<file path="src/rtl/keypad_pkg.sv">
// Shared constants for the keypad scan/debounce controller: state codes, keymap,
// row drive patterns and counter sizing helpers.
package keypad_pkg;

    typedef logic [1:0] state_t;

    localparam state_t SCAN     = 2'd0;
    localparam state_t DEBOUNCE = 2'd1;
    localparam state_t HELD     = 2'd2;
    localparam state_t REL_DB   = 2'd3;

    // Indexed [row][col]; row 3 carries the E/0/F/D keys.
    localparam logic [3:0] KEYMAP [4][4] = '{
        '{4'h1, 4'h2, 4'h3, 4'hA},
        '{4'h4, 4'h5, 4'h6, 4'hB},
        '{4'h7, 4'h8, 4'h9, 4'hC},
        '{4'hE, 4'h0, 4'hF, 4'hD}
    };

    localparam logic [3:0] ROW_SEL [4] = '{4'b1110, 4'b1101, 4'b1011, 4'b0111};

    // Bits needed for a counter that runs 0..n-1.
    function automatic int unsigned cnt_width(input int unsigned n);
        return (n <= 2) ? 1 : $clog2(n);
    endfunction

    function automatic logic [1:0] lowest_low(input logic [3:0] c);
        logic [1:0] idx;
        idx = 2'd0;
        for (int i = 3; i >= 0; i--) begin
            if (!c[i]) begin
                idx = 2'(i);
            end
        end
        return idx;
    endfunction

endpackage

</file>
<file path="src/rtl/keypad_col_sync.sv">
// Two-flop synchronizer for the asynchronous, active-low keypad column lines.
module keypad_col_sync (
    input  logic       clk,
    input  logic       reset,
    input  logic [3:0] d,
    output logic [3:0] q
);

    logic [3:0] meta_q;
    logic [3:0] sync_q;

    // Idle columns read high, so reset to "no key".
    always_ff @(posedge clk) begin
        if (reset) begin
            meta_q <= 4'b1111;
            sync_q <= 4'b1111;
        end else begin
            meta_q <= d;
            sync_q <= meta_q;
        end
    end

    assign q = sync_q;

endmodule

</file>
<file path="src/rtl/keypad_scan_ctrl.sv">
// 4x4 keypad scanner with press/release debounce feeding a two-digit shift register.
// Optional auto-repeat while a key is held is enabled by defining KEYPAD_REPEAT_EN.
module keypad_scan_ctrl
    import keypad_pkg::*;
#(
    parameter int unsigned SCAN_DIV      = 4096,
    parameter int unsigned DB_CYCLES     = 480000,
    parameter int unsigned REPEAT_CYCLES = 24000000
) (
    input  logic       int_osc,
    input  logic       reset,
    input  logic [3:0] col,
    output logic [3:0] r_sel,
    output logic       key_valid,
    output logic [3:0] key_code,
    output logic [3:0] dig_new,
    output logic [3:0] dig_old,
    output logic       busy
);

    if (SCAN_DIV < 4 || DB_CYCLES < 2 || REPEAT_CYCLES < 1) begin : g_bad_params
        $error("keypad_scan_ctrl: parameter out of range");
    end

    localparam int unsigned CNT_MAX = (SCAN_DIV > DB_CYCLES) ? SCAN_DIV : DB_CYCLES;
    localparam int unsigned CNT_W   = cnt_width(CNT_MAX);

    localparam logic [CNT_W-1:0] SCAN_LAST = CNT_W'(SCAN_DIV - 1);
    localparam logic [CNT_W-1:0] DB_LAST   = CNT_W'(DB_CYCLES - 1);

    logic [3:0]       csync;
    state_t           state_q, state_d;
    logic [CNT_W-1:0] cnt_q, cnt_d;
    logic [1:0]       row_q, row_d;
    logic [1:0]       lcol_q, lcol_d;
    logic             key_valid_q;
    logic [3:0]       key_code_q;
    logic [3:0]       dig_new_q;
    logic [3:0]       dig_old_q;
    logic             busy_q;
    logic             emit;
    logic             col_up;
    logic [3:0]       code;

`ifdef KEYPAD_REPEAT_EN
    localparam int unsigned RPT_W = cnt_width(REPEAT_CYCLES);
    localparam logic [RPT_W-1:0] RPT_LAST = RPT_W'(REPEAT_CYCLES - 1);

    logic [RPT_W-1:0] rpt_q, rpt_d;
`endif

    keypad_col_sync u_col_sync (
        .clk   (int_osc),
        .reset (reset),
        .d     (col),
        .q     (csync)
    );

    // High means the tracked key's column has been let go.
    assign col_up = csync[lcol_q];
    assign code   = KEYMAP[row_q][lcol_q];

    always_comb begin
        state_d = state_q;
        cnt_d   = cnt_q;
        row_d   = row_q;
        lcol_d  = lcol_q;
        emit    = 1'b0;
`ifdef KEYPAD_REPEAT_EN
        rpt_d   = '0;
`endif
        case (state_q)
            SCAN: begin
                if (cnt_q == SCAN_LAST) begin
                    cnt_d = '0;
                    if (&csync) begin
                        row_d = row_q + 2'd1;
                    end else begin
                        lcol_d  = lowest_low(csync);
                        state_d = DEBOUNCE;
                    end
                end else begin
                    cnt_d = cnt_q + CNT_W'(1);
                end
            end
            DEBOUNCE: begin
                if (col_up) begin
                    state_d = SCAN;
                    row_d   = row_q + 2'd1;
                    cnt_d   = '0;
                end else if (cnt_q == DB_LAST) begin
                    emit    = 1'b1;
                    state_d = HELD;
                    cnt_d   = '0;
                end else begin
                    cnt_d = cnt_q + CNT_W'(1);
                end
            end
            HELD: begin
                if (col_up) begin
                    state_d = REL_DB;
                    cnt_d   = '0;
                end
`ifdef KEYPAD_REPEAT_EN
                else if (rpt_q == RPT_LAST) begin
                    emit = 1'b1;
                end else begin
                    rpt_d = rpt_q + RPT_W'(1);
                end
`endif
            end
            REL_DB: begin
                if (!col_up) begin
                    state_d = HELD;
                    cnt_d   = '0;
                end else if (cnt_q == DB_LAST) begin
                    state_d = SCAN;
                    row_d   = row_q + 2'd1;
                    cnt_d   = '0;
                end else begin
                    cnt_d = cnt_q + CNT_W'(1);
                end
            end
        endcase
    end

    always_ff @(posedge int_osc) begin
        if (reset) begin
            state_q     <= SCAN;
            cnt_q       <= '0;
            row_q       <= 2'd0;
            lcol_q      <= 2'd0;
            key_valid_q <= 1'b0;
            key_code_q  <= 4'h0;
            dig_new_q   <= 4'h0;
            dig_old_q   <= 4'h0;
            busy_q      <= 1'b0;
        end else begin
            state_q     <= state_d;
            cnt_q       <= cnt_d;
            row_q       <= row_d;
            lcol_q      <= lcol_d;
            key_valid_q <= emit;
            busy_q      <= (state_d != SCAN);
            if (emit) begin
                key_code_q <= code;
                dig_new_q  <= code;
                dig_old_q  <= dig_new_q;
            end
        end
    end

`ifdef KEYPAD_REPEAT_EN
    always_ff @(posedge int_osc) begin
        if (reset) begin
            rpt_q <= '0;
        end else begin
            rpt_q <= rpt_d;
        end
    end
`endif

    assign r_sel     = ROW_SEL[row_q];
    assign key_valid = key_valid_q;
    assign key_code  = key_code_q;
    assign dig_new   = dig_new_q;
    assign dig_old   = dig_old_q;
    assign busy      = busy_q;

endmodule

</file>
<file path="config.mk">
export PLATFORM = asap7
export DESIGN_NAME = keypad_scan_ctrl
export DESIGN_NICKNAME = d
export VERILOG_FILES = /design/src/rtl/keypad_pkg.sv /design/src/rtl/keypad_col_sync.sv /design/src/rtl/keypad_scan_ctrl.sv
export SDC_FILE = /design/constraint.sdc
export NUM_CORES = 1
export LEC_CHECK = 0
export BUFFER_PORTS_ARGS = -buffer_cell BUFx2_ASAP7_75t_R
export CORE_MARGIN = 1
export CORE_UTILIZATION = 30
export CORNER = TC
export DETAILED_ROUTE_END_ITERATION = 8
export PLACE_DENSITY = 0.59
export SETUP_SLACK_MARGIN = 5.0
export SYNTH_ARGS = -nofsm -noshare
export SYNTH_HDL_FRONTEND = slang
export SYNTH_SLANG_ARGS = --single-unit
</file>
<file path="constraint.sdc">
# times in ps, capacitances in fF
create_clock -name int_osc -period 410 [get_ports int_osc]
set_input_delay 61.5 -clock int_osc [delete_from_list [all_inputs] [get_ports int_osc]]
set_output_delay 61.5 -clock int_osc [all_outputs]
set_load 1 [all_outputs]
</file>
# Yosys cells after proc, flatten, opt, wreduce, memory -nomap -nowiden
# Index checks and enable logic that the tools add are counted.
# classes
n_addsub	2
order_cmp	3
mux	38
eq_ne	11
n_reduce_logical	6
bitwise	3
# ops
operator	count
19-bit two-way mux	5
19-bit one-hot mux with 4 select lines	1
16-bit binary-select mux with 2-bit select	1
16-bit two-way mux	2
2-bit two-way mux	16
19-bit by 1-bit adder with 19-bit output (second input constant)	1
19-bit by 12-bit equality test with 1-bit output (second input constant)	1
19-bit equality test (second input constant)	1
4-bit binary-select mux with 2-bit select	2
4-bit two-way mux	4
2-bit != test (second input constant)	6
2-bit one-hot mux with 4 select lines	1
3-bit >= comparator (second input constant)	2
2-bit inverter with 3-bit output	2
2-bit one-hot mux with 3 select lines	1
6-bit AND reduction	1
2-bit equality test (second input constant)	2
1-bit two-way mux	4
4-bit AND reduction	1
2-bit by 3-bit < comparator with 1-bit output (second input constant)	1
3-bit AND reduction	1
3-bit nonzero test	1
2-bit by 1-bit adder with 2-bit output (second input constant)	1
1-bit binary-select mux with 2-bit select	1
other kinds (4)	4
# totals
output_inout_bits	18
elab_cells	73
reg_bits	43

# Logic depth before layout (Yosys ltp)
# Gate-level depths: netlist (run 1).
# depth
ltp_word	7
mapped_depth	9
ltp_nobuf	6

# By module
# From an unflattened synthesis (run 1), not the netlist that was laid out.
# unflattened
cells_unflattened	252
area_unflattened_um2	32.003
# by_module_without_submodules
mod	instances	area_per_inst_um2	cells_per_inst
keypad_scan_ctrl	1	28.475	231
keypad_col_sync	1	3.528	21

# Worst setup path after synthesis (run 1)
# OpenSTA, ideal clock, no wires.
# synth_path
kind	register to register
start	reg cnt_q[1]
end	reg dig_new_q[1], in the netlist dig_new[1]
path_slack_ps	90.5
t_arrival_ps	299.4
stages_incl_launch_ff	9
t_required_ps	389.9
setup_ps	20.1
n_path_buf	2
path_cell_list	DFFHQNx1 > OR4x1 > OR3x1 > OR3x1 > OR3x1 > BUFx3 > BUFx4f > NAND2x1 > OA211x2
# synth_between
elab_chain_len	4
# synth_lines
item	line	rtl
from (decl)	keypad_scan_ctrl.sv:33	logic [CNT_W-1:0] cnt_q, cnt_d;
from (signal assigned)	keypad_scan_ctrl.sv:140	cnt_q <= cnt_d;
19-bit equality test	keypad_scan_ctrl.sv:91	end else if (cnt_q == DB_LAST) begin
1-bit two-way mux	keypad_scan_ctrl.sv:91	
1-bit two-way mux	keypad_scan_ctrl.sv:87	if (col_up) begin
1-bit two-way mux	keypad_scan_ctrl.sv:72	case (state_q)
to (signal assigned)	keypad_scan_ctrl.sv:147	dig_new_q <= code;
to (decl)	keypad_scan_ctrl.sv:38	logic [3:0] dig_new_q;
# No other way between the ends.
# A chain may end at the register's enable or synchronous reset.

# Worst setup path in the final report (run 1)
# layout_path
start	reg cnt_q[1]
end	reg dig_old_q[0], in the netlist dig_old[0]
# layout_between
elab_chain_len	4
# layout_lines
item	line	rtl
19-bit equality test	keypad_scan_ctrl.sv:91	
1-bit two-way mux	keypad_scan_ctrl.sv:91	
1-bit two-way mux	keypad_scan_ctrl.sv:87	
1-bit two-way mux	keypad_scan_ctrl.sv:72	
to (signal assigned)	keypad_scan_ctrl.sv:148	dig_old_q <= dig_new_q;
to (decl)	keypad_scan_ctrl.sv:39	logic [3:0] dig_old_q;
# No other way between the ends.

==> results of run 1 <==
[cell usage in the layout (no fill, tap or decap)]
| cell | synthesis | final |
|---|---|---|
| BUFx2 | 10 | 28 |
| OAI21x1 | 4 | 4 |
| AND3x1 | 15 | 15 |
| AO221x1 | 1 | 1 |
| XNOR2x2 | 7 | 7 |
| OR5x1 | 5 | 5 |
| INVx1 | 32 | 32 |
| NAND3x2 | 1 | 1 |
| AOI211x1 | 2 | 2 |
| BUFx24 | 0 | 1 |
| DFFHQNx1 | 43 | 43 |
| OR2x2 | 7 | 7 |
| OA211x2 | 18 | 18 |
| OA22x2 | 1 | 1 |
| AND2x2 | 11 | 11 |
| AO22x1 | 1 | 1 |
| AND5x1 | 2 | 2 |
| AO21x1 | 7 | 7 |
| OA31x2 | 1 | 1 |
| OR3x1 | 16 | 16 |
| NAND3x1 | 1 | 1 |
| AOI21x1 | 5 | 5 |
| XOR2x2 | 1 | 1 |
| OA21x2 | 10 | 10 |
| INVx3 | 0 | 2 |
| AND4x1 | 4 | 4 |
| NOR3x1 | 1 | 1 |
| NOR2x1 | 11 | 11 |
| OR2x6 | 1 | 1 |
| NAND2x1 | 27 | 27 |
| OR4x1 | 7 | 7 |
[flip-flops by register name, indices dropped and copies added, names as in the netlist]
| name | count |
|---|---|
| row_q | 2 |
| dig_new | 4 |
| dig_old | 4 |
| key_valid | 1 |
| u_col_sync.meta_q | 4 |
| busy | 1 |
| state_q | 2 |
| cnt_q | 19 |
| u_col_sync.q | 4 |
| lcol_q | 2 |
[routing by layer]
metal  GRT usage (%)  share of wire (%)  vias up
M7                 0                  0        -
M6                 0                  0        0
M5              1.01                1.5        0
M4              1.71                 10       12
M3              8.40                 48      105
M2              10.5                 41     1166
M1                 -                  -      904
[power by group through the flow]
stage          registers [uW]  clock network [uW]  logic (uW)
3_3_place_gp              132                   0        9.65
5_1_grt                   126                87.7        10.3
3_5_place_dp              132                   0        9.71
2_1_floorplan             131                   0        8.51
4_1_cts                   126                84.2        9.74
6_report                  126                82.9        9.66
[metrics by stage]
stage          hold WS, ps  setup WS [ps]  power (uW)  instances
2_1_floorplan         45.7           90.5         140        256
3_3_place_gp          46.0           62.2         141        341
3_5_place_dp          46.1           61.4         141        341
4_1_cts               17.3           56.4         220        349
5_1_grt               13.6           43.5         224        349
6_report              18.6           57.9         218        349
[how the worst max path moves through the flow]
stage / startpoint / depth (start not counted) / endpoint
after floorplan: cnt_q[1]$_SDFFE_PP0P_ / 8 / dig_new[1]$_SDFFE_PP0P_
after global placement: cnt_q[1]$_SDFFE_PP0P_ / 6 / dig_new[3]$_SDFFE_PP0P_
after detailed placement: cnt_q[2]$_SDFFE_PP0P_ / 6 / dig_old[0]$_SDFFE_PP0P_
after CTS: cnt_q[1]$_SDFFE_PP0P_ / 6 / dig_old[0]$_SDFFE_PP0P_
after global routing: cnt_q[1]$_SDFFE_PP0P_ / 6 / dig_old[0]$_SDFFE_PP0P_
final: cnt_q[1]$_SDFFE_PP0P_ / 6 / dig_old[0]$_SDFFE_PP0P_
[synth_stat cells (2+ instances only)]
master	n
DFFHQNx1	43
INVx1	32
NAND2x1	27
OA211x2	18
OR3x1	16
AND3x1	15
AND2x2	11
NOR2x1	11
BUFx2	10
OA21x2	10
AO21x1	7
OR2x2	7
OR4x1	7
XNOR2x2	7
AOI21x1	5
OR5x1	5
AND4x1	4
OAI21x1	4
AND5x1	2
AOI211x1	2
BUFx6f	2
[kinds of logic (layout without fill, tap and decap cells)]
group | Yosys count | count (layout)
xor+xnor | 8 | 8
simple gates | 109 | 109
flops | 43 | 43
buf+inv | 46 | 63
compound gates | 50 | 50
[cell type report]
type                       instances  area share, %
clock buffer                       6           2.22
clock inverter                     2          0.403
tap                               76           6.13
multi-input combinational        167           48.1
timing repair buffer              23           4.64
sequential                        43           34.7
inverter                          32           3.87
==> summary.md, run 1 <==
| Metric | Value |
|---|---|
| CP endpoint kind | flip-flop |
| Critical path's top delay family | simple AND/OR/NAND/NOR gates |
| RR Endpoint | dig_old[0]$_SDFFE_PP0P_ |
| M3 Wirelength | 255 um |
| FF-to-FF Start | cnt_q[1]$_SDFFE_PP0P_ |
| Vias | 2187 |
| Gate power share | 4.4% |
| Post-Synthesis Net Count | 262 |
| Site Rows | 38 |
| Vias in the first global route | 2054 |
| Worst hold path stage count | 2 |
| Die Y | 12.4 um |
| Router iterations before antenna repair | 2 |
| GRT Residual Overflow | 0 |
| Worst skew pair latency | 57 ps |
| Sw Share | 23.3% |
| RSZ-0062 raised after global routing | false |
| Highest net fanout along the worst path | 17 |
| Slew @ Worst Pin | 142 ps |
| Worst EP required | 455 ps |
| Final Max Slew Viols | 0 |
| Syn_area_per_cell | 0.127 sq um |
| DR vias/cell | 6.27 |
| Initial DRC Count | 74 |
| Placer Congestion | 0.541 |
| Clk pwr share | 38.0% |
| Final ANT Viol Nets | 0 |
| Ys Warns | 1 |
| Die Area | 154 sq um |
| Top Ports | 24 |
| Nets | 278 |
| Clock-pin slew on the worst setup and hold paths | 43 ps |
| Storage cell area | 12.5 sq um |
| Status | finished, final reports clean |
| Register-to-register setup slack | 58 ps |
| Async SR Flop Fraction | 0% |
| Sw Pwr | 51.0 uW |
| Power Internal | 167 uW |
| Final core utilization | 34.0% |
| Clock skew | 6.13 ps |
| Sequential share of power | 57.6% |
| Width of the die | 12.4 um |
| Xor/xnor share of the synthesized area | 3.94% |
| CP peak stage delay | 78 ps |
| Core area | 106 sq um |
| Share of layout cells above drive strength 1 | 32.6% |
| # DRC | 0 |
| CTS buffer count | 5 |
| Initial Utilization | 30.6% |
| Synth area leader | DFFHQNx1 |
| FF+latch count, synth | 43 |
| CTS root buf | BUFx2 |
| Hpwl dp | 392 um |
| Fmax | 2.84 GHz |
| Leak Pwr | 0.0338 uW |
| Total Routing Usage GR | 4.41% |
| Post-synthesis adder-cell area fraction | 0% |
| Maximum root-to-sink buffer count | 2 |
| Primary FF master, synth | DFFHQNx1 |
| Syn-to-layout area delta | 11.1% |
| # Max-Cap Violations | 0 |
| Post-DP Area | 35.2 sq um |
| Crit-path slowest cell | OR3x1 |
| Sequential area share after synthesis | 38.5% |
| R2R cell count | 6 |
| H-Tree Depth | 2 |
| Kind of critical path | reg2reg |
| Final Critical Period | 352 ps |
| Number of antenna diodes | 0 |
| Worst VDD drop | 0.00224 V |
| Design Area, Final | 36.2 sq um |
| Hold path start | col[0] |
| Main combinational cell family by area after synthesis | simple AND/OR/NAND/NOR gates |
| Largest cells by area after synthesis | DFFHQNx1 39%, NAND2x1 7.3%, OA211x2 6.4%, INVx1 4.3%, OR3x1 4.3% |
| Routed length on M2 | 217 um |
| Simple-gate area share of the yosys netlist | 31.8% |
| Largest net degree at the start of global routing | 20 |
| Setup TNS Final | 0 ps |
| Synthesized cell area | 32.6 sq um |
| Final Hold Viols | 0 |
| Final-layout fill cell count | 501 |
| Global-route wire length before repair | 909 um |
| CTS tree | done |
| Slew margin rel. | 55.7% |
| Period utilization | 85.9% |
| Worst hold path class | in2reg |
| Gate Count Post-Synth | 256 |
| Cell Chain, Critical Path | OR4x1 -> OR3x1 -> OR3x1 -> OR3x1 -> NAND2x1 -> OA211x2 |
| Clk sinks | 43 |
| Routed WL | 535 um |
| WHS Endpoint | u_col_sync.meta_q[0]$_SDFF_PP1_ |
| Worst Path Buf+Inv | 0 |
| Area share of the largest cell type after synthesis | 38.5% |
| WL M4 | 54 um |
| Pwr/cell area | 6040 mW/mm^2 |
| Unique masters post-synth | 32 |
| PostCTS Resize Cnt | 0 |
| Critical Path AT | 397 ps |
| Final setup fails | 0 |
| Area of the multi-input gates | 17.4 sq um |
| Cell mode on critical path | OR3x1 |
| Routed wire per std cell | 1.53 um |
| Port Buffer Count | 23 |
| Post-CTS setup buffers | 0 |
| CTS Hold Buffers Added | 0 |
| Startpoint Class | flip-flop |
| Compound-gate portion of the synthesized area | 17.7% |
No activity file was read; power rests on OpenSTA's default activity.
==> run 2, diff against run 1 <==
--- a/config.mk
+++ b/config.mk
@@ -10,7 +10,7 @@
 export CORE_UTILIZATION = 30
 export CORNER = TC
 export DETAILED_ROUTE_END_ITERATION = 8
-export PLACE_DENSITY = 0.59
+export PLACE_DENSITY_LB_ADDON = 0.3
 export SETUP_SLACK_MARGIN = 5.0
 export SYNTH_ARGS = -nofsm -noshare
 export SYNTH_HDL_FRONTEND = slang
==> run 2 against run 1 <==
Die area unchanged. Critical path depth unchanged. Setup slack worse by 8.7 ps. Cell count unchanged. Clock skew down 0.45 ps. First-iteration DRC count down 19%. Largest cell class unchanged. Via count down 2.3%. Register-to-register slack worse by 9 ps. Flip-flop and latch count unchanged. Routed wire length down 0.37%. Final area up 0.24%. Global-route usage down 0.10 points.
==> summary.md, run 2 (synthesis gave the netlist of run 1 again) <==
| Metric | Value |
|---|---|
| M3 Wirelength | 235 um |
| Cell mode on critical path | OR3x1 |
| Power Internal | 174 uW |
| Clock skew | 5.68 ps |
| Site Rows | 38 |
| RSZ-0062 raised after global routing | false |
| H-Tree Depth | 2 |
| Routed wire per std cell | 1.53 um |
| Clk sinks | 43 |
| Post-DP Area | 35.2 sq um |
| Core area | 106 sq um |
| Nets | 278 |
| Final Critical Period | 361 ps |
| Routed length on M2 | 233 um |
| Width of the die | 12.4 um |
| Final Max Slew Viols | 0 |
| CP endpoint kind | flip-flop |
| Worst VDD drop | 0.00193 V |
| Status | finished, final reports clean |
| Setup TNS Final | 0 ps |
| Vias in the first global route | 1995 |
| Cell Chain, Critical Path | OR4x1 -> OR3x1 -> OR3x1 -> OR3x1 -> NAND2x1 -> OA211x2 |
| Pwr/cell area | 6120 mW/mm^2 |
| Number of flip-flops in the largest register | 19 |
| CTS Hold Buffers Added | 0 |
| DR vias/cell | 6.12 |
| Crit-path slowest cell | OR3x1 |
| Worst hold margin | 21.0 ps |
| CTS buffer count | 5 |
| Startpoint Class | flip-flop |
| Die Area | 154 sq um |
| Vias | 2137 |
| Sequential share of power | 56.7% |
| Worst hold path class | in2reg |
| Final ANT Viol Nets | 0 |
| Initial DRC Count | 60 |
| Post-CTS setup buffers | 0 |
| Largest net degree at the start of global routing | 20 |
| Global-route wire length before repair | 867 um |
| Syn-to-layout area delta | 11.4% |
| Fmax | 2.77 GHz |
| Number of antenna diodes | 0 |
| Critical path's top delay family | simple AND/OR/NAND/NOR gates |
| Clock-pin slew on the worst setup and hold paths | 41 ps |
| # Max-Cap Violations | 0 |
| Period utilization | 88.0% |
| Gate power share | 4.3% |
| Leak Pwr | 0.0339 uW |
| WL M4 | 48 um |
| CTS tree | done |
| Sw Pwr | 47.6 uW |
| Critical Path AT | 404 ps |
| Final-layout fill cell count | 502 |
| Initial Utilization | 30.6% |
| Maximum root-to-sink buffer count | 2 |
| GRT Residual Overflow | 0 |
| # DRC | 0 |
| Total Routing Usage GR | 4.31% |
| Routed WL | 533 um |
| Router iterations before antenna repair | 4 |
| Hpwl dp | 393 um |
| Worst Path Buf+Inv | 0 |
| Placer Congestion | 0.531 |
| Share of layout cells above drive strength 1 | 32.6% |
| Kind of critical path | reg2reg |
| Design Area, Final | 36.3 sq um |
| Clk pwr share | 38.9% |
| Final setup fails | 0 |
| Most frequent cells in the layout | 43 x DFFHQNx1, 32 x INVx1, 28 x BUFx2 |
| CTS root buf | BUFx2 |
| PostCTS Resize Cnt | 0 |
| Most flops, register | cnt_q |
| Worst skew pair latency | 56 ps |
| Die Y | 12.4 um |
| Top Ports | 24 |
| Slew @ Worst Pin | 148 ps |
| Final Hold Viols | 0 |
| Sw Share | 21.5% |
| Port Buffer Count | 23 |
| Most common cell after layout, fill and taps aside | DFFHQNx1 |
| CP peak stage delay | 79 ps |
| Highest net fanout along the worst path | 17 |
| Worst EP required | 453 ps |
| Slew margin rel. | 53.7% |
[run 2: changes by cell type in the layout (fill, tap and decap cells not counted)]
cell,before,now
BUFx4f,0,2
INVx3,2,0
[run 2: power by group through the flow]
stage          sequential, uW  clock [uW]  combinational [uW]
2_1_floorplan             131           0                8.51
3_3_place_gp              131           0                9.68
3_5_place_dp              131           0                9.75
4_1_cts                   126        88.3                9.75
5_1_grt                   126        90.9                10.2
6_report                  126        86.3                9.63
[run 2: cell type report]
cell class                      instances  area, sq um  share of cell area, %
Multi-Input combinational cell        167         17.4                   48.0
Sequential cell                        43         12.5                   34.6
Timing Repair Buffer                   23         1.68                   4.62
Clock buffer                            8         1.04                   2.85
Inverter                               32         1.40                   3.86
Tap cell                               76         2.22                   6.11
[run 2: worst paths after layout]
kind / depth (start not counted) / to / startpoint / slack [ps]
worst min register to register: 1 / u_col_sync.q[0]$_SDFF_PP1_ / u_col_sync.meta_q[0]$_SDFF_PP1_ / 44
worst min-delay path: 2 / u_col_sync.meta_q[2]$_SDFF_PP1_ / col[2] / 21
worst max register to register: 6 / dig_new[1]$_SDFFE_PP0P_ / cnt_q[1]$_SDFFE_PP0P_ / 49
worst max-delay path: 6 / dig_new[1]$_SDFFE_PP0P_ / cnt_q[1]$_SDFFE_PP0P_ / 49
[run 2: metrics by stage]
stage	power, uW	std cells	util (%)	worst slack (ps)
after floorplan	140	256	-	90.5
after global placement	141	341	33.1	59.2
after detailed placement	141	341	33.1	55.2
after CTS	224	349	34.1	48.7
after global routing	227	349	34.1	34.8
final	222	349	34.1	49.1
[run 2: worst reg2reg max path, stage delays in order, from the launching register on]
cell and delay, ps:
DFFHQNx1 73, OR4x1 58, OR3x1 42, OR3x1 33
OR3x1 79, NAND2x1 32, OA211x2 30
[run 2: per-layer routing]
| layer | vias to the layer above | global-route usage [%] | part of all wire (%) |
|---|---|---|---|
| M1 | 904 | - | - |
| M2 | 1131 | 10.4 | 44 |
| M3 | 90 | 7.84 | 44 |
| M4 | 12 | 1.66 | 9.0 |
| M5 | 0 | 1.33 | 3.0 |
| M6 | 0 | 0 | 0 |
| M7 | - | 0 | 0 |
==> run 3, diff against run 2 <==
==> constraint.sdc (replaced) <==
# times in ps, capacitances in fF
create_clock -name int_osc -period 310 [get_ports int_osc]
set_input_delay 46.5 -clock int_osc [delete_from_list [all_inputs] [get_ports int_osc]]
set_output_delay 46.5 -clock int_osc [all_outputs]
set_load 1 [all_outputs]
==> run 3 against run 2 <==
Critical path depth is the same. Utilization grew 3.9 points. Register-to-register slack lost 47 ps. Global-route usage grew 0.48 points. Non-clock buffer count grew 39. Critical endpoint is now cnt_q[15]$_SDFFE_PP0P_. Combinational power grew 83%. Critical path type unchanged. Sequential power grew 32%. Maximum frequency grew 17%. Clock power grew 21%. Die area is the same. Routed wire length grew 9.0%. Count of clock-buffer cells in the layout shrank 2.
==> summary.md, run 3 (synthesis gave the netlist of run 1 again) <==
| Metric | Value |
|---|---|
| Status | finished, final reports clean |
| Width of the die | 12.4 um |
| Slew margin rel. | 72.8% |
| Sw Pwr | 64.5 uW |
| CTS tree | done |
| Cell mode on critical path | OA211x2 |
| Share of layout cells above drive strength 1 | 42.8% |
| Worst skew pair latency | 57 ps |
| Critical Path AT | 352 ps |
| GRT Residual Overflow | 0 |
| Crit-path slowest cell | DFFHQNx1 |
| Initial DRC Count | 81 |
| RSZ-0062 raised after global routing | true |
| Clk sinks | 43 |
| Routed length on M2 | 258 um |
| Router iterations before antenna repair | 2 |
| Gate power share | 6.1% |
| # DRC | 0 |
| Highest net fanout along the worst path | 5 |
| Worst VDD drop | 0.00385 V |
| Worst hold path class | in2reg |
| Vias in the first global route | 2148 |
| Top Ports | 24 |
| Period utilization | 99.2% |
| Worst EP required | 355 ps |
| Port Buffer Count | 23 |
| Kind of critical path | reg2reg |
| Nets | 319 |
| Worst Path Buf+Inv | 0 |
| Maximum root-to-sink buffer count | 2 |
| CTS root buf | BUFx2 |
| CP endpoint kind | flip-flop |
| Die Y | 12.4 um |
| Clock skew | 6.99 ps |
| CTS buffer count | 5 |
| Initial Utilization | 30.6% |
| Clock-pin slew on the worst setup and hold paths | 41 ps |
| Most common cell after layout, fill and taps aside | DFFHQNx1 |
| Total Routing Usage GR | 4.79% |
| Final ANT Viol Nets | 0 |
| CP peak stage delay | 75 ps |
| Most frequent cells in the layout | 43 x DFFHQNx1, 36 x BUFx3, 31 x INVx1 |
| Placed Instances | 372 |
| Final Max Slew Viols | 0 |
| Placer Congestion | 0.517 |
| Total power | 288 uW |
| H-Tree Depth | 2 |
| Startpoint Class | flip-flop |
| Site Rows | 38 |
| Global-route wire length before repair | 962 um |
| Final Critical Period | 308 ps |
| Final Hold Viols | 0 |
| Sequential share of power | 57.6% |
| Fmax | 3.25 GHz |
| Hpwl dp | 418 um |
| DR vias/cell | 6.06 |
| Number of antenna diodes | 0 |
| Clk pwr share | 36.3% |
| Power Internal | 223 uW |
| Pwr/cell area | 7120 mW/mm^2 |
| Largest net degree at the start of global routing | 18 |
| WL M4 | 45 um |
| Number of flip-flops in the largest register | 19 |
| Final setup fails | 0 |
| M3 Wirelength | 267 um |
| Most flops, register | cnt_q |
| Syn-to-layout area delta | 24.0% |
| # Max-Cap Violations | 0 |
| Final Non-Filler Cells | 389 |
| Sw Share | 22.4% |
| Leak Pwr | 0.0424 uW |
| Die Area | 154 sq um |
| Routed wire per std cell | 1.49 um |
| Core area | 106 sq um |
| Cell Chain, Critical Path | NAND2x1 -> OA211x2 -> OR2x6 -> OR5x2 -> NAND3x2 -> OA211x2 |
| Vias | 2359 |
| Routed WL | 581 um |
| Critical path's top delay family | simple AND/OR/NAND/NOR gates |
| Slew @ Worst Pin | 86.9 ps |
run 3: final timing paths:
kind	to	cells past startpoint	slack, ps	startpoint
setup / recovery	cnt_q[15]$_SDFFE_PP0P_	6	2	lcol_q[0]$_SDFFE_PP0P_
hold reg to reg	u_col_sync.q[3]$_SDFF_PP1_	1	44	u_col_sync.meta_q[3]$_SDFF_PP1_
hold / removal	u_col_sync.meta_q[2]$_SDFF_PP1_	2	5	col[2]
setup reg to reg	cnt_q[15]$_SDFFE_PP0P_	6	2	lcol_q[0]$_SDFFE_PP0P_
run 3: power groups by stage:
stage,logic (uW),clock network (uW),registers [uW]
2_1_floorplan,11.2,0,174
3_3_place_gp,15.8,0,173
3_5_place_dp,16.0,0,173
4_1_cts,17.7,106,166
5_1_grt,18.6,112,166
6_report,17.6,104,166
run 3: through the flow:
stage / hold WS (ps) / TNS (ps) / cell area [sq um] / worst slack, ps / util (%)
after detailed placement: 46.0 / -11.9 / 38.1 / -2.33 / 35.8
after floorplan: 45.7 / -28.3 / 32.8 / -4.37 / -
after global routing: 0.315 / -61.9 / 40.4 / -4.56 / 38.0
after global placement: 45.7 / 0 / 38.1 / 1.07 / 35.8
after CTS: 3.63 / 0 / 40.1 / 3.54 / 37.7
final: 4.77 / 0 / 40.4 / 2.45 / 38.0
run 3: what timing repair did:
action                                  4_1_cts  5_1_grt
pin swaps                                     9        9
gates resized for setup                       4        2
endpoints found under the hold margin         0        0
endpoints found under the setup margin       26       28
gates cloned                                  2        0
setup buffers                                 6        2
hold buffers                                  0        0
run 3: area by class of cell:
| type | count | area [sq um] |
|---|---|---|
| Clock buffer | 6 | 0.802 |
| Clock inverter | 1 | 0.0729 |
| Fill cell | 529 | 66.0 |
| Inverter | 32 | 1.41 |
| Multi-Input combinational cell | 169 | 18.1 |
| Sequential cell | 43 | 12.5 |
| Tap cell | 76 | 2.22 |
| Timing Repair Buffer | 62 | 5.26 |
run 3: worst reg2reg max path: cells and delay by family (launching register included):
kind | cells | stage delay [ps]
AND/OR/NAND/NOR | 4 | 144
AO/OA/AOI/OAI | 2 | 78
flip-flops | 1 | 75
run 3: layer usage:
layer	part of all wire [%]	up-vias	global-route usage, %
M1	-	987	-
M2	44	1276	11.6
M3	46	85	8.99
M4	7.7	11	1.76
M5	1.7	0	1.09
M6	0	0	0
M7	0	-	0
